### src/rtl/control_unit_if.sv
// Control bundle between the Mini SRC control unit and its datapath.
// master = control unit, slave = datapath side.
interface control_unit_if;
    logic        Stop;
    logic        CON_FF;
    logic [31:0] IR;
    logic [1:0]  interrupt;

    logic Run, ClearSig, Read, Write;
    logic ADD, SUB, AND, OR, ROR, ROL, SHR, SHRA, SHL, DIV, MUL, NEG, NOT;
    logic PCin, IRin, Yin, Zin, MARin, MDRin, HIin, LOin, CONin, OutPortIn, RAin, Rin;
    logic PCout, MDRout, Zhighout, Zlowout, HIout, LOout, Cout, OutPortOut, Rout, BAout;
    logic Gra, Grb, Grc, IncPC;

    modport master (
        input  Stop, CON_FF, IR, interrupt,
        output Run, ClearSig, Read, Write,
        output ADD, SUB, AND, OR, ROR, ROL, SHR, SHRA, SHL, DIV, MUL, NEG, NOT,
        output PCin, IRin, Yin, Zin, MARin, MDRin, HIin, LOin, CONin, OutPortIn, RAin, Rin,
        output PCout, MDRout, Zhighout, Zlowout, HIout, LOout, Cout, OutPortOut, Rout, BAout,
        output Gra, Grb, Grc, IncPC
    );

    modport slave (
        output Stop, CON_FF, IR, interrupt,
        input  Run, ClearSig, Read, Write,
        input  ADD, SUB, AND, OR, ROR, ROL, SHR, SHRA, SHL, DIV, MUL, NEG, NOT,
        input  PCin, IRin, Yin, Zin, MARin, MDRin, HIin, LOin, CONin, OutPortIn, RAin, Rin,
        input  PCout, MDRout, Zhighout, Zlowout, HIout, LOout, Cout, OutPortOut, Rout, BAout,
        input  Gra, Grb, Grc, IncPC
    );
endinterface

### src/rtl/control_unit.sv
// Hardwired Moore control unit for Mini SRC: 3-step fetch, then opcode-specific T3..T7.
// Strobes are decoded from the current state and IR opcode (br T6 also looks at CON_FF).
module control_unit (
    input  logic           Clock,
    input  logic           Reset,
    control_unit_if.master bus
);
    typedef enum logic [3:0] {
        S_RESET, S_T0, S_T1, S_T2, S_T3, S_T4, S_T5, S_T6, S_T7, S_HALT
    } state_e;

    typedef enum logic [4:0] {
        OP_LD   = 5'd0,  OP_LDI  = 5'd1,  OP_ST   = 5'd2,  OP_ADD  = 5'd3,
        OP_SUB  = 5'd4,  OP_AND  = 5'd5,  OP_OR   = 5'd6,  OP_ROR  = 5'd7,
        OP_ROL  = 5'd8,  OP_SHR  = 5'd9,  OP_SHRA = 5'd10, OP_SHL  = 5'd11,
        OP_ADDI = 5'd12, OP_ANDI = 5'd13, OP_ORI  = 5'd14, OP_DIV  = 5'd15,
        OP_MUL  = 5'd16, OP_NEG  = 5'd17, OP_NOT  = 5'd18, OP_BR   = 5'd19,
        OP_JAL  = 5'd20, OP_JR   = 5'd21, OP_IN   = 5'd22, OP_OUT  = 5'd23,
        OP_MFHI = 5'd24, OP_MFLO = 5'd25, OP_NOP  = 5'd26, OP_HALT = 5'd27
    } op_e;

    localparam int unsigned ALU_W    = 13;
    localparam int unsigned ALU_ADD  = 12;
    localparam int unsigned ALU_SUB  = 11;
    localparam int unsigned ALU_AND  = 10;
    localparam int unsigned ALU_OR   = 9;
    localparam int unsigned ALU_ROR  = 8;
    localparam int unsigned ALU_ROL  = 7;
    localparam int unsigned ALU_SHR  = 6;
    localparam int unsigned ALU_SHRA = 5;
    localparam int unsigned ALU_SHL  = 4;
    localparam int unsigned ALU_DIV  = 3;
    localparam int unsigned ALU_MUL  = 2;
    localparam int unsigned ALU_NEG  = 1;
    localparam int unsigned ALU_NOT  = 0;

    state_e             state_q, state_d, done_state;
    op_e                opcode;
    logic [ALU_W-1:0]   op_alu, alu_sel;
    logic               is_rtype, is_imm, is_muldiv, is_unary, is_mem, is_nop;
    logic               t3_last, t4_last, t5_last, t6_last;
    logic               unused_ok;

    assign opcode    = op_e'(bus.IR[31:27]);
    assign unused_ok = ^{bus.IR[26:0], bus.interrupt};

    // Instruction classes and the step at which each instruction finishes
    assign is_rtype  = (opcode >= OP_ADD)  && (opcode <= OP_SHL);
    assign is_imm    = (opcode >= OP_ADDI) && (opcode <= OP_ORI);
    assign is_muldiv = (opcode == OP_MUL)  || (opcode == OP_DIV);
    assign is_unary  = (opcode == OP_NEG)  || (opcode == OP_NOT);
    assign is_mem    = (opcode <= OP_ST);
    assign is_nop    = (opcode == OP_NOP)  || (5'(opcode) > 5'd27);
    assign t3_last   = (opcode >= OP_JR)   && (opcode <= OP_MFLO);
    assign t4_last   = is_unary || (opcode == OP_JAL);
    assign t5_last   = is_rtype || is_imm || (opcode == OP_LDI);
    assign t6_last   = is_muldiv || (opcode == OP_BR);
    assign done_state = bus.Stop ? S_HALT : S_T0;

    // ALU operation implied by the opcode, used only in the compute step
    always_comb begin
        op_alu = '0;
        case (opcode)
            OP_ADD, OP_ADDI: op_alu[ALU_ADD]  = 1'b1;
            OP_SUB:          op_alu[ALU_SUB]  = 1'b1;
            OP_AND, OP_ANDI: op_alu[ALU_AND]  = 1'b1;
            OP_OR,  OP_ORI:  op_alu[ALU_OR]   = 1'b1;
            OP_ROR:          op_alu[ALU_ROR]  = 1'b1;
            OP_ROL:          op_alu[ALU_ROL]  = 1'b1;
            OP_SHR:          op_alu[ALU_SHR]  = 1'b1;
            OP_SHRA:         op_alu[ALU_SHRA] = 1'b1;
            OP_SHL:          op_alu[ALU_SHL]  = 1'b1;
            OP_DIV:          op_alu[ALU_DIV]  = 1'b1;
            OP_MUL:          op_alu[ALU_MUL]  = 1'b1;
            OP_NEG:          op_alu[ALU_NEG]  = 1'b1;
            OP_NOT:          op_alu[ALU_NOT]  = 1'b1;
            default:         op_alu = '0;
        endcase
    end

    always_ff @(posedge Clock) begin
        if (Reset) state_q <= S_RESET;
        else       state_q <= state_d;
    end

    always_comb begin
        state_d        = state_q;
        alu_sel        = '0;
        bus.Read       = 1'b0; bus.Write      = 1'b0;
        bus.PCin       = 1'b0; bus.IRin       = 1'b0; bus.Yin        = 1'b0;
        bus.Zin        = 1'b0; bus.MARin      = 1'b0; bus.MDRin      = 1'b0;
        bus.HIin       = 1'b0; bus.LOin       = 1'b0; bus.CONin      = 1'b0;
        bus.OutPortIn  = 1'b0; bus.RAin       = 1'b0; bus.Rin        = 1'b0;
        bus.PCout      = 1'b0; bus.MDRout     = 1'b0; bus.Zhighout   = 1'b0;
        bus.Zlowout    = 1'b0; bus.HIout      = 1'b0; bus.LOout      = 1'b0;
        bus.Cout       = 1'b0; bus.OutPortOut = 1'b0; bus.Rout       = 1'b0;
        bus.BAout      = 1'b0; bus.Gra        = 1'b0; bus.Grb        = 1'b0;
        bus.Grc        = 1'b0; bus.IncPC      = 1'b0;

        case (state_q)
            S_RESET: state_d = S_T0;
            S_T0: begin
                bus.PCout = 1'b1; bus.MARin = 1'b1; bus.IncPC = 1'b1; bus.Zin = 1'b1;
                state_d = S_T1;
            end
            S_T1: begin
                bus.Zlowout = 1'b1; bus.PCin = 1'b1; bus.Read = 1'b1; bus.MDRin = 1'b1;
                state_d = S_T2;
            end
            S_T2: begin
                bus.MDRout = 1'b1; bus.IRin = 1'b1;
                if (opcode == OP_HALT) state_d = S_HALT;
                else if (is_nop)       state_d = done_state;
                else                   state_d = S_T3;
            end
            S_T3: begin
                state_d = t3_last ? done_state : S_T4;
                if (is_rtype || is_imm) begin
                    bus.Grb = 1'b1; bus.Rout = 1'b1; bus.Yin = 1'b1;
                end else if (is_unary) begin
                    bus.Grb = 1'b1; bus.Rout = 1'b1; bus.Zin = 1'b1; alu_sel = op_alu;
                end else if (is_muldiv) begin
                    bus.Gra = 1'b1; bus.Rout = 1'b1; bus.Yin = 1'b1;
                end else if (is_mem) begin
                    bus.Grb = 1'b1; bus.BAout = 1'b1; bus.Yin = 1'b1;
                end else begin
                    case (opcode)
                        OP_BR:   begin bus.Gra = 1'b1; bus.Rout = 1'b1; bus.CONin = 1'b1; end
                        OP_JR:   begin bus.Gra = 1'b1; bus.Rout = 1'b1; bus.PCin = 1'b1; end
                        OP_JAL:  begin bus.PCout = 1'b1; bus.RAin = 1'b1; end
                        OP_IN:   begin bus.OutPortOut = 1'b1; bus.Gra = 1'b1; bus.Rin = 1'b1; end
                        OP_OUT:  begin bus.Gra = 1'b1; bus.Rout = 1'b1; bus.OutPortIn = 1'b1; end
                        OP_MFHI: begin bus.HIout = 1'b1; bus.Gra = 1'b1; bus.Rin = 1'b1; end
                        OP_MFLO: begin bus.LOout = 1'b1; bus.Gra = 1'b1; bus.Rin = 1'b1; end
                        default: ;
                    endcase
                end
            end
            S_T4: begin
                state_d = t4_last ? done_state : S_T5;
                if (is_rtype) begin
                    bus.Grc = 1'b1; bus.Rout = 1'b1; bus.Zin = 1'b1; alu_sel = op_alu;
                end else if (is_imm) begin
                    bus.Cout = 1'b1; bus.Zin = 1'b1; alu_sel = op_alu;
                end else if (is_unary) begin
                    bus.Zlowout = 1'b1; bus.Gra = 1'b1; bus.Rin = 1'b1;
                end else if (is_muldiv) begin
                    bus.Grb = 1'b1; bus.Rout = 1'b1; bus.Zin = 1'b1; alu_sel = op_alu;
                end else if (is_mem) begin
                    bus.Cout = 1'b1; bus.Zin = 1'b1; alu_sel[ALU_ADD] = 1'b1;
                end else if (opcode == OP_BR) begin
                    bus.PCout = 1'b1; bus.Yin = 1'b1;
                end else if (opcode == OP_JAL) begin
                    bus.Gra = 1'b1; bus.Rout = 1'b1; bus.PCin = 1'b1;
                end
            end
            S_T5: begin
                state_d = t5_last ? done_state : S_T6;
                if (t5_last) begin
                    bus.Zlowout = 1'b1; bus.Gra = 1'b1; bus.Rin = 1'b1;
                end else if (is_muldiv) begin
                    bus.Zlowout = 1'b1; bus.LOin = 1'b1;
                end else if (is_mem) begin
                    bus.Zlowout = 1'b1; bus.MARin = 1'b1;
                end else if (opcode == OP_BR) begin
                    bus.Cout = 1'b1; bus.Zin = 1'b1; alu_sel[ALU_ADD] = 1'b1;
                end
            end
            S_T6: begin
                state_d = t6_last ? done_state : S_T7;
                if (is_muldiv) begin
                    bus.Zhighout = 1'b1; bus.HIin = 1'b1;
                end else if (opcode == OP_LD) begin
                    bus.Read = 1'b1; bus.MDRin = 1'b1;
                end else if (opcode == OP_ST) begin
                    bus.Gra = 1'b1; bus.Rout = 1'b1; bus.MDRin = 1'b1;
                end else if (opcode == OP_BR) begin
                    bus.Zlowout = 1'b1; bus.PCin = bus.CON_FF;
                end
            end
            S_T7: begin
                state_d = done_state;
                if (opcode == OP_LD) begin
                    bus.MDRout = 1'b1; bus.Gra = 1'b1; bus.Rin = 1'b1;
                end else if (opcode == OP_ST) begin
                    bus.Write = 1'b1;
                end
            end
            S_HALT:  state_d = S_HALT;
            default: state_d = S_RESET;
        endcase
    end

    assign {bus.ADD, bus.SUB, bus.AND, bus.OR, bus.ROR, bus.ROL, bus.SHR,
            bus.SHRA, bus.SHL, bus.DIV, bus.MUL, bus.NEG, bus.NOT} = alu_sel;
    assign bus.Run      = (state_q != S_RESET) && (state_q != S_HALT);
    assign bus.ClearSig = (state_q == S_RESET);
endmodule

### src/flat_wrapper.sv
// flat-port wrapper written by rule: the top's interface ports become plain ports
module control_unit_flat 
  (Clock, Reset, bus_Stop, bus_CON_FF, bus_IR, bus_interrupt, bus_Run, bus_ClearSig, bus_Read, bus_Write, bus_ADD, bus_SUB, bus_AND, bus_OR, bus_ROR, bus_ROL, bus_SHR, bus_SHRA, bus_SHL, bus_DIV, bus_MUL, bus_NEG, bus_NOT, bus_PCin, bus_IRin, bus_Yin, bus_Zin, bus_MARin, bus_MDRin, bus_HIin, bus_LOin, bus_CONin, bus_OutPortIn, bus_RAin, bus_Rin, bus_PCout, bus_MDRout, bus_Zhighout, bus_Zlowout, bus_HIout, bus_LOout, bus_Cout, bus_OutPortOut, bus_Rout, bus_BAout, bus_Gra, bus_Grb, bus_Grc, bus_IncPC);
  control_unit_if bus_i ();
  input  logic Clock;
  input  logic Reset;
  input wire logic [$bits(bus_i.Stop)-1:0] bus_Stop;
  input wire logic [$bits(bus_i.CON_FF)-1:0] bus_CON_FF;
  input wire logic [$bits(bus_i.IR)-1:0] bus_IR;
  input wire logic [$bits(bus_i.interrupt)-1:0] bus_interrupt;
  output wire logic [$bits(bus_i.Run)-1:0] bus_Run;
  output wire logic [$bits(bus_i.ClearSig)-1:0] bus_ClearSig;
  output wire logic [$bits(bus_i.Read)-1:0] bus_Read;
  output wire logic [$bits(bus_i.Write)-1:0] bus_Write;
  output wire logic [$bits(bus_i.ADD)-1:0] bus_ADD;
  output wire logic [$bits(bus_i.SUB)-1:0] bus_SUB;
  output wire logic [$bits(bus_i.AND)-1:0] bus_AND;
  output wire logic [$bits(bus_i.OR)-1:0] bus_OR;
  output wire logic [$bits(bus_i.ROR)-1:0] bus_ROR;
  output wire logic [$bits(bus_i.ROL)-1:0] bus_ROL;
  output wire logic [$bits(bus_i.SHR)-1:0] bus_SHR;
  output wire logic [$bits(bus_i.SHRA)-1:0] bus_SHRA;
  output wire logic [$bits(bus_i.SHL)-1:0] bus_SHL;
  output wire logic [$bits(bus_i.DIV)-1:0] bus_DIV;
  output wire logic [$bits(bus_i.MUL)-1:0] bus_MUL;
  output wire logic [$bits(bus_i.NEG)-1:0] bus_NEG;
  output wire logic [$bits(bus_i.NOT)-1:0] bus_NOT;
  output wire logic [$bits(bus_i.PCin)-1:0] bus_PCin;
  output wire logic [$bits(bus_i.IRin)-1:0] bus_IRin;
  output wire logic [$bits(bus_i.Yin)-1:0] bus_Yin;
  output wire logic [$bits(bus_i.Zin)-1:0] bus_Zin;
  output wire logic [$bits(bus_i.MARin)-1:0] bus_MARin;
  output wire logic [$bits(bus_i.MDRin)-1:0] bus_MDRin;
  output wire logic [$bits(bus_i.HIin)-1:0] bus_HIin;
  output wire logic [$bits(bus_i.LOin)-1:0] bus_LOin;
  output wire logic [$bits(bus_i.CONin)-1:0] bus_CONin;
  output wire logic [$bits(bus_i.OutPortIn)-1:0] bus_OutPortIn;
  output wire logic [$bits(bus_i.RAin)-1:0] bus_RAin;
  output wire logic [$bits(bus_i.Rin)-1:0] bus_Rin;
  output wire logic [$bits(bus_i.PCout)-1:0] bus_PCout;
  output wire logic [$bits(bus_i.MDRout)-1:0] bus_MDRout;
  output wire logic [$bits(bus_i.Zhighout)-1:0] bus_Zhighout;
  output wire logic [$bits(bus_i.Zlowout)-1:0] bus_Zlowout;
  output wire logic [$bits(bus_i.HIout)-1:0] bus_HIout;
  output wire logic [$bits(bus_i.LOout)-1:0] bus_LOout;
  output wire logic [$bits(bus_i.Cout)-1:0] bus_Cout;
  output wire logic [$bits(bus_i.OutPortOut)-1:0] bus_OutPortOut;
  output wire logic [$bits(bus_i.Rout)-1:0] bus_Rout;
  output wire logic [$bits(bus_i.BAout)-1:0] bus_BAout;
  output wire logic [$bits(bus_i.Gra)-1:0] bus_Gra;
  output wire logic [$bits(bus_i.Grb)-1:0] bus_Grb;
  output wire logic [$bits(bus_i.Grc)-1:0] bus_Grc;
  output wire logic [$bits(bus_i.IncPC)-1:0] bus_IncPC;
  assign bus_i.Stop = bus_Stop;
  assign bus_i.CON_FF = bus_CON_FF;
  assign bus_i.IR = bus_IR;
  assign bus_i.interrupt = bus_interrupt;
  assign bus_Run = bus_i.Run;
  assign bus_ClearSig = bus_i.ClearSig;
  assign bus_Read = bus_i.Read;
  assign bus_Write = bus_i.Write;
  assign bus_ADD = bus_i.ADD;
  assign bus_SUB = bus_i.SUB;
  assign bus_AND = bus_i.AND;
  assign bus_OR = bus_i.OR;
  assign bus_ROR = bus_i.ROR;
  assign bus_ROL = bus_i.ROL;
  assign bus_SHR = bus_i.SHR;
  assign bus_SHRA = bus_i.SHRA;
  assign bus_SHL = bus_i.SHL;
  assign bus_DIV = bus_i.DIV;
  assign bus_MUL = bus_i.MUL;
  assign bus_NEG = bus_i.NEG;
  assign bus_NOT = bus_i.NOT;
  assign bus_PCin = bus_i.PCin;
  assign bus_IRin = bus_i.IRin;
  assign bus_Yin = bus_i.Yin;
  assign bus_Zin = bus_i.Zin;
  assign bus_MARin = bus_i.MARin;
  assign bus_MDRin = bus_i.MDRin;
  assign bus_HIin = bus_i.HIin;
  assign bus_LOin = bus_i.LOin;
  assign bus_CONin = bus_i.CONin;
  assign bus_OutPortIn = bus_i.OutPortIn;
  assign bus_RAin = bus_i.RAin;
  assign bus_Rin = bus_i.Rin;
  assign bus_PCout = bus_i.PCout;
  assign bus_MDRout = bus_i.MDRout;
  assign bus_Zhighout = bus_i.Zhighout;
  assign bus_Zlowout = bus_i.Zlowout;
  assign bus_HIout = bus_i.HIout;
  assign bus_LOout = bus_i.LOout;
  assign bus_Cout = bus_i.Cout;
  assign bus_OutPortOut = bus_i.OutPortOut;
  assign bus_Rout = bus_i.Rout;
  assign bus_BAout = bus_i.BAout;
  assign bus_Gra = bus_i.Gra;
  assign bus_Grb = bus_i.Grb;
  assign bus_Grc = bus_i.Grc;
  assign bus_IncPC = bus_i.IncPC;
  control_unit u_core (.Clock(Clock), .Reset(Reset), .bus(bus_i));
endmodule
### config.mk
export PLATFORM = ihp-sg13g2
export DESIGN_NAME = control_unit_flat
export DESIGN_NICKNAME = d
export VERILOG_FILES = /design/src/rtl/control_unit_if.sv /design/src/rtl/control_unit.sv /design/src/flat_wrapper.sv
export SDC_FILE = /design/constraint.sdc
export NUM_CORES = 1
export LEC_CHECK = 0
export BUFFER_PORTS_ARGS = -buffer_cell sg13g2_buf_4
export CAP_MARGIN = 20
export CORE_MARGIN = 18
export CORE_UTILIZATION = 47
export CTS_CLUSTER_DIAMETER = 50
export DETAILED_ROUTE_END_ITERATION = 10
export PLACE_DENSITY = 0.91
export SLEW_MARGIN = 0
export SYNTH_ARGS = -nofsm -noshare
export SYNTH_HDL_FRONTEND = slang
export SYNTH_SLANG_ARGS = --single-unit
### constraint.sdc
create_clock -name Clock -period 1.5 [get_ports Clock]
set_clock_uncertainty 0.1 [all_clocks]
set_input_delay 0.225 -clock Clock [delete_from_list [all_inputs] [get_ports Clock]]
set_output_delay 0.225 -clock Clock [all_outputs]
set_load 0.005 [all_outputs]
Yosys cells after proc, flatten, opt, wreduce, memory -nomap -nowiden
Cells that the tools add are included.
Word-level totals
  register bits after elaboration: 4
  latch bits: 0
  memory bits (writable): 0
  ROM bits: 0
  input port bits: 38
  output and inout port bits: 43
  word-level logic and storage cells: 229
  memories kept: 0
Operators by class
  $add $sub $neg: 0
  multipliers: 0
  div/mod/pow operators: 0
  $lt $le $gt $ge: 8
  equal/unequal tests: 37
  shift operators: 0
  multiplexer cells: 163
  bitwise operators: 0
  reductions and logical operators: 20
Operators by type and width (count)
  $mux W1: 133
  $mux W13: 5
  $eq A5 B5 Y1 const B: 12
  $eq A5 B4 Y1 const B: 8
  $pmux W4 S10: 1
  $mux W4: 7
  $pmux W12 S2: 1
  $eq A5 B3 Y1 const B: 4
  $eq A4 B3 Y1 const B: 4
  $pmux W1 S4: 4
  $pmux W1 S2: 7
  $mux W12: 1
  $eq A5 B2 Y1 const B: 2
  $le A5 B4 Y1 const B: 2
  $pmux W1 S3: 3
  $eq A4 B2 Y1 const B: 2
  $eq A4 B4 Y1 const B: 2
  $logic_or A1 B1 Y1: 7
  $reduce_or A2 Y1: 3
  $reduce_or A3 Y1: 2
  $reduce_or A6 Y1: 1
  $eq A5 B1 Y1 const B: 1
  $ge A5 B2 Y1 const B: 1
  $ge A5 B4 Y1 const B: 1
  11 further kinds: 14

Logic depth before layout (Yosys ltp)
Gate-level depths: netlist (run 1).
  word-level depth: 9
  gate-level depth with buffers: 8
  gate-level depth less buffers: 6

Least setup slack after synthesis (run 1)
No wires, ideal clock.
  path type: reg-to-output
  from: register u_core.state_q[2]
  to: output bus_Gra
  arrival time: 0.921 ns
  data required time: 1.175 ns
  path slack: 0.254 ns
  stages on the path, launching flop included: 8
  buffers on the path: 1
  cell sequence: dfrbpq_1 > nor2b_2 > and2_1 > buf_2 > nand2_1 > o21ai_1 > or2_2 > nand2b_1
Between the ends
  cells in the longest elaborated chain, start to end: 2
  elaborated cells on any way between the ends: 6
  classes of those cells: 5 x eq/ne; 1 x mux
RTL lines
  from (decl): RTL line control_unit.sv:37  | state_e state_q, state_d, done_state;
  from (signal assigned): RTL line control_unit.sv:83  | else state_q <= state_d;
  $eq A4 B4 Y1 or $eq A4 B3 Y1 (tied branches): RTL line control_unit.sv:100  | case (state_q)
  $pmux W1 S5 (*): RTL line control_unit.sv:100
  to (decl): RTL line flat_wrapper.sv:50  | output wire logic [$bits(bus_i.Gra)-1:0] bus_Gra;
Every way passes the cells marked *; elsewhere a longest branch is shown, timed or not.

Final worst setup path (run 1)
  from: input bus_IR[27]
  to: output bus_Gra
Between the ends
  cells in the longest elaborated chain, start to end: 9
  elaborated cells on any way between the ends: 44
  classes of those cells: 5 x order compare; 13 x eq/ne; 18 x mux; 8 x reduce/logical
RTL lines
  from (decl): RTL line flat_wrapper.sv:9  | input wire logic [$bits(bus_i.IR)-1:0] bus_IR;
  $eq A5 B5 Y1: RTL line control_unit.sv:153  | end else if (opcode == OP_JAL) begin
  $mux W1: RTL line control_unit.sv:153
  $mux W1: RTL line control_unit.sv:151  | end else if (opcode == OP_BR) begin
  $mux W1: RTL line control_unit.sv:149  | end else if (is_mem) begin
  $mux W1: RTL line control_unit.sv:147  | end else if (is_muldiv) begin
  $mux W1: RTL line control_unit.sv:145  | end else if (is_unary) begin
  $mux W1: RTL line control_unit.sv:143  | end else if (is_imm) begin
  $mux W1: RTL line control_unit.sv:141  | if (is_rtype) begin
  $pmux W1 S5 (*): RTL line control_unit.sv:100
Marks and branches as above.

==> flow_summary.yaml, run 1 <==
route:
  postRouteAntennaNets: 0
  drc_errors: 0
  wl_metal2_mm: 3.423
  route.metal4.wl_um: 857
  drt_wl_total_mm: 7.275
  wl_per_cell_um: 24.09
  drtPass1Iterations: 4
  vias: 1884
  wl_metal3_mm: 2.994
  drt-initial-drc-count: 195
  routed_via_density: 6.238
sta:
  drv_fanout: 0
  drv_slew: 0
  whs_ps: 171.5
  worstMarginPinSlew_ps: 252.9
  relSlewSlack_pct: 89.92
  fmax_ghz: 0.6582
  timing.final.crit_share_pct: 101.3
  final.min_clock_period_ps: 1519
  hold_viol_final: 0
  rsz0062_at_grt: "true"
  finalSetupViolCount: 1
  worst_slack_ps: -19.40
worst_setup_path:
  critPathKind: "primary input to output port"
  cp-start-kind: "primary input"
  crit_path_cell_trace: "buf_4, buf_1, nor3_1, nor4_2, a21o_1, or2_2, nand2b_1, buf_4"
  crit_path_end_kind: "output port"
  ff2ff_setup_slack_ps: 280
  r2r_end: "u_core.state_q[3]$_SDFF_PP0_"
  reg2regPathDepth: 6
  critPathTopFamily: "simple AND/OR/NAND/NOR gates"
  crit_buf_inv: 3
  reg2reg_from: "u_core.state_q[1]$_SDFF_PP0_"
  worst-path-max-fanout: 8
  critPathMaxStageDelay_ps: 220
  worstPathArrival_ps: 1190
  cp.required_ps: 1170
  crit_path_top_delay_cell: "nor3_1"
  cpMostUsedCell: "buf_4"
pwr:
  pwr_density_cell_nw_per_um2: 163.4
  p_leak_nw: 95.04
  ir_drop_mv: 2.061
final_layout:
  largest_reg_flops: 4
  nNetsFinal: 342
  top_register: "u_core.state_q"
  area_growth_pct: 52.63
  layout_common_cells: "buf_4 (49), buf_1 (49), nor2_1 (20), a21oi_1 (20), o21ai_1 (17)"
  stdcell_count: 302
  drive_gt1_share_pct: 30.79
  n_antenna_cell: 0
  reg_top3: "u_core.state_q (4)"
clock_network:
  clockRootBuffer: "buf_2"
  h-tree-depth: 1
  holdBufCountCts: 0
  cts_made_buffers: 3
  ctsLongestPathBuffers: 2
  cts.sinks: 4
  clk_latency_ps: 140
  cts_tree: "done"
  clk_pin_slew_ps: 30
synthesis:
  ys.flop_type: "dfrbpq_1"
  ys_types: 35
  yosysWarningCount: 1
  syn_inst: 202
  syn_area_um2: 2137
  syn_area_per_cell_um2: 10.58
  ys_seq_area_share_pct: 9.169
  synth-seq-cells: 4
floorplan:
  rows: 17
  core_um2: 4287
  die_area_um2: 10700
  start_util_pct: 49.85
  tapCellCount: 0
  die_h_um: 103.4
  fp.dieW_um: 103.4
  ios: 81
worst_hold_path:
  hp-class: "primary input to register"
  hp-start: "bus_Stop"
  min_path_cells: 3
  hold_end: "u_core.state_q[3]$_SDFF_PP0_"
global_routing:
  grt_pass1_vias: 1644
  antenna_found_initial: 0
  grtUsageTotal_pct: 8.206
  grt_max_degree: 9
  grt_overflow: 0
  grt_pass1_wl_mm: 10.07
place:
  numPortBuffers: 51
  dp.final_hpwl_mm: 5.200
  dp_cells: 280
  gp_congestion: 0.5153
status:
  violations: "negative setup slack"
  status: "finished with violations"
run:
  maxCapViolCount: 0
cell type report:
type                    instances  area, µm²
flip-flops and latches          4      203.2
inverters                       7      38.10
repair buffers                110       1292
clock buffers                   3      27.22
fillers                       201       1025
multi-input cells             174       1673
tie cells                       4      29.03
routing by layer:
metal / up-vias / track usage (%) / share of wire [%]
Metal2: 822 / 21.40 / 47
Metal3: 172 / 12.44 / 41
Metal5: - / 0 / 0
Metal4: 0 / 0.2296 / 12
Metal1: 890 / - / -
through the flow:
| step | setup TNS, ps | setup WS (ps) | cell area, µm² | power (mW) | utilization (%) |
|---|---|---|---|---|---|
| finish | -19.40 | -19.40 | 3262 | 0.5331 | 76.09 |
| global route | -419.0 | -71.34 | 3262 | 0.5695 | 76.09 |
| CTS | 0 | 3.730 | 2994 | 0.4977 | 69.83 |
| detailed placement | 0 | 32.60 | 2947 | 0.4266 | 68.73 |
| global placement | 0 | 47.87 | 2947 | 0.4206 | 68.73 |
| floorplan | 0 | 254.5 | 2159 | 0.3330 | - |
cell usage after synthesis (2+ instances only):
master | count | area [µm²]
nor2_1 | 23 | 166.9
a21oi_1 | 20 | 181.4
o21ai_1 | 17 | 154.2
nand2_1 | 15 | 108.9
nor3_1 | 15 | 136.1
nand2b_1 | 14 | 127.0
nand3_1 | 10 | 90.72
and2_1 | 8 | 72.58
buf_8 | 8 | 188.7
inv_1 | 7 | 38.10
nor2b_1 | 7 | 63.50
or2_1 | 6 | 54.43
nor2_2 | 5 | 54.43
a22oi_1 | 4 | 43.39
buf_2 | 4 | 36.29
dfrbpq_1 | 4 | 196.0
nand3b_1 | 4 | 50.80
nand4_1 | 4 | 43.55
a21o_1 | 3 | 38.10
nand2_2 | 3 | 32.66
nor4_1 | 3 | 32.66
buf_1 | 2 | 14.52
buf_4 | 2 | 29.03
or2_2 | 2 | 21.77
or3_1 | 2 | 25.40
logic make-up after synthesis:
kind of cell,synth area share (%)
AND/OR/NAND/NOR,54.42
AO/OA/AOI/OAI,20.20
buffers and inverters,14.35
flip-flops,9.169
XOR/XNOR,0.6792
multiplexers,0.8490
other,0.3396
worst max-delay path by stage:
stage	from	cells after the start	slack (ps)	to
2_1_floorplan	u_core.state_q[2]$_SDFF_PP0_	7	250	bus_Gra
6_report	bus_IR[27]	8	-20	bus_Gra
3_3_place_gp	bus_IR[29]	8	50	bus_Rout
4_1_cts	u_core.state_q[1]$_SDFF_PP0_	7	4	bus_Gra
5_1_grt	u_core.state_q[0]$_SDFF_PP0_	7	-70	bus_Gra
3_5_place_dp	bus_IR[29]	8	30	bus_Rout
timing repair:
item	in CTS	in global routing
setup buffers	2	17
resized for setup	2	23
endpoints found under the setup margin	9	17
pin swaps	2	15
worst register-to-register path, stage by stage (launching register included):
cell and delay (ps):
dfrbpq_2 220, buf_1 150, nand2b_1 190, nor3_1 160, o21ai_1 100, a21o_1 130
o21ai_1 40
where the power goes:
group	internal (mW)	total, mW	switching, mW
clock	0.0390	0.0668	0.0277
combinational	0.149	0.300	0.150
sequential	0.158	0.166	0.00791
(Power assumes the default switching activity.)
==> run 2: changes to the inputs <==
--- a/config.mk
+++ b/config.mk
@@ -5,13 +5,14 @@
 export SDC_FILE = /design/constraint.sdc
 export NUM_CORES = 1
 export LEC_CHECK = 0
+export ABC_AREA = 1
 export BUFFER_PORTS_ARGS = -buffer_cell sg13g2_buf_4
 export CAP_MARGIN = 20
-export CORE_MARGIN = 18
-export CORE_UTILIZATION = 47
+export CORE_AREA = 18 18 81 84
 export CTS_CLUSTER_DIAMETER = 50
 export DETAILED_ROUTE_END_ITERATION = 10
-export PLACE_DENSITY = 0.91
+export DIE_AREA = 0 0 99 102
+export PLACE_DENSITY = 0.9
 export SLEW_MARGIN = 0
 export SYNTH_ARGS = -nofsm -noshare
 export SYNTH_HDL_FRONTEND = slang
==> run 2 against run 1 <==
- clock power fell by 1%
- non-clock buffer count fell by 36
- area after synthesis fell by 21%
- the run now ends clean
- sequential power barely moved
==> flow_summary.yaml, run 2 <==
status:
  status: "finished clean"
route:
  postRouteAntennaNets: 0
  vias: 1386
  routed_via_density: 5.393
  drc_errors: 0
  drt_wl_total_mm: 5.358
  drt-initial-drc-count: 102
  wl_per_cell_um: 20.85
  drtPass1Iterations: 4
sta:
  drv_fanout: 0
  finalSetupViolCount: 0
  timing.final.crit_share_pct: 96.47
  worstMarginPinSlew_ps: 217.1
  hold_viol_final: 0
  fmax_ghz: 0.6910
  relSlewSlack_pct: 91.34
  drv_slew: 0
  whs_ps: 157.8
  final.min_clock_period_ps: 1447
  rsz0062_at_grt: "true"
worst_setup_path:
  worst-path-max-fanout: 4
  crit_path_top_delay_cell: "dfrbpq_1"
  critPathKind: "register to output port"
  worstPathArrival_ps: 1120
  critPathMaxStageDelay_ps: 180
  reg2regPathDepth: 11
  crit_path_end_kind: "output port"
  ff2ff_setup_slack_ps: 350
  cp-start-kind: "register"
  cp.required_ps: 1170
  crit_path_cell_trace: "inv_2, nor2_2, nand2_2, inv_4, nand2_2, nor3_2, nor2_2, nand3_1, nand3b_1, buf_4"
floorplan:
  start_util_pct: 42.13
  die_area_um2: 10100
  ios: 81
  die_h_um: 102
  rows: 17
  tapCellCount: 0
  core_um2: 4010
  fp.dieW_um: 99
global_routing:
  grt_pass1_vias: 1335
  grt_pass1_wl_mm: 8.287
  grtUsageTotal_pct: 7.228
  grt_max_degree: 8
  antenna_found_initial: 0
  grt_overflow: 0
final_layout:
  top_register: "u_core.state_q"
  largest_reg_flops: 4
  nNetsFinal: 297
  reg_top3: "u_core.state_q (4)"
  drive_gt1_share_pct: 43.19
  fin_area_um2: 2751
  n_antenna_cell: 0
  area_growth_pct: 62.84
  final_common_cell: "buf_4"
  n_fill_cell: 220
  layout_common_cells: "buf_4 (51), nor2_1 (28), buf_1 (22)"
synthesis:
  synth_area_leaders: "nor2_1 (14%), dfrbpq_1 (12%), nand2_1 (10%)"
  synth-seq-cells: 4
  yosys-top-cells-count: "nor2_1 (33), nand2_1 (24), inv_1 (19), nor3_1 (15)"
  syn_area_um2: 1689
  yosysMostFrequentCell: "nor2_1"
  ys_seq_area_share_pct: 11.60
  yosys.area.top_type_share_pct: 14.18
  syn_area_per_cell_um2: 9.437
  synth_top_area_cell: "nor2_1"
  ys_types: 24
  yosysWarningCount: 1
  ys.flop_type: "dfrbpq_1"
  syn_inst: 179
pwr:
  pwr_density_cell_nw_per_um2: 151.2
  p_leak_nw: 100.9
  ir_drop_mv: 0.8469
  power_mw: 0.4158
clock_network:
  cts.sinks: 4
  cts_tree: "done"
  h-tree-depth: 1
  clk_pin_slew_ps: 30
  cts_made_buffers: 3
  clk_latency_ps: 140
  clockRootBuffer: "buf_2"
  ctsLongestPathBuffers: 2
place:
  dp.final_hpwl_mm: 4.383
  gp_congestion: 0.5342
  dpl_cell_area_um2: 2486
  numPortBuffers: 51
worst_hold_path:
  hp-class: "primary input to register"
  min_path_cells: 3
run:
  maxCapViolCount: 0
run 2: final cells by class:
cell class	count	area, µm²	share of cell area, %
Inverter	29	192.3	6.992
Clock buffer	3	27.22	0.9894
Tie cell	4	29.03	1.055
Timing Repair Buffer	74	909.0	33.05
Multi-Input combinational cell	143	1393	50.66
Sequential cell	4	199.6	7.256
run 2: timing repair:
action | in CTS | in global routing
pin swaps | 2 | 9
setup endpoints to repair | 5 | 19
gates resized for setup | 2 | 26
setup buffers | 3 | 11
hold buffers | 0 | 0
run 2: logic make-up after synthesis:
| logic type | Yosys count | synth area share, % |
|---|---|---|
| simple gates | 122 | 63.48 |
| flops | 4 | 11.60 |
| buf+inv | 31 | 12.24 |
| compound gates | 21 | 12.24 |
| other cells | 1 | 0.4296 |
run 2: critical path: cells and delay by family, from the launching register on:
| family | cells | cell delay, ps |
|---|---|---|
| simple gates | 7 | 630 |
| buf+inv | 3 | 190 |
| flops | 1 | 180 |
run 2: power breakdown:
part | internal [mW] | switching, mW | total, mW
combinational | 0.0861 | 0.100 | 0.186
sequential | 0.156 | 0.00790 | 0.164
clock | 0.0390 | 0.0268 | 0.0659
total | 0.281 | 0.135 | 0.416
run 2: per-stage QoR:
stage / setup slack [ps] / instances / utilization [%] / TNS [ps]
after detailed placement: 28.42 / 240 / 61.99 / 0
after global placement: 34.25 / 240 / 61.99 / 0
final: 52.92 / 257 / 68.60 / 0
after CTS: 12.60 / 246 / 63.48 / 0
after global routing: -65.84 / 257 / 68.60 / -176.2
after floorplan: 335.1 / 182 / - / 0
run 2: worst paths after layout:
kind                                startpoint                            to
setup / recovery  u_core.state_q[2]$_SDFF_PP0_                       bus_Gra
hold / removal                        bus_Stop  u_core.state_q[3]$_SDFF_PP0_
setup reg to reg  u_core.state_q[2]$_SDFF_PP0_  u_core.state_q[3]$_SDFF_PP0_
hold reg to reg   u_core.state_q[3]$_SDFF_PP0_  u_core.state_q[3]$_SDFF_PP0_
run 2: routing by layer:
layer / global-route usage (%) / routed length (µm)
Metal2: 19.04 / 3007
Metal4: 0 / 172
Metal5: 0 / 8
Metal3: 10.70 / 2169
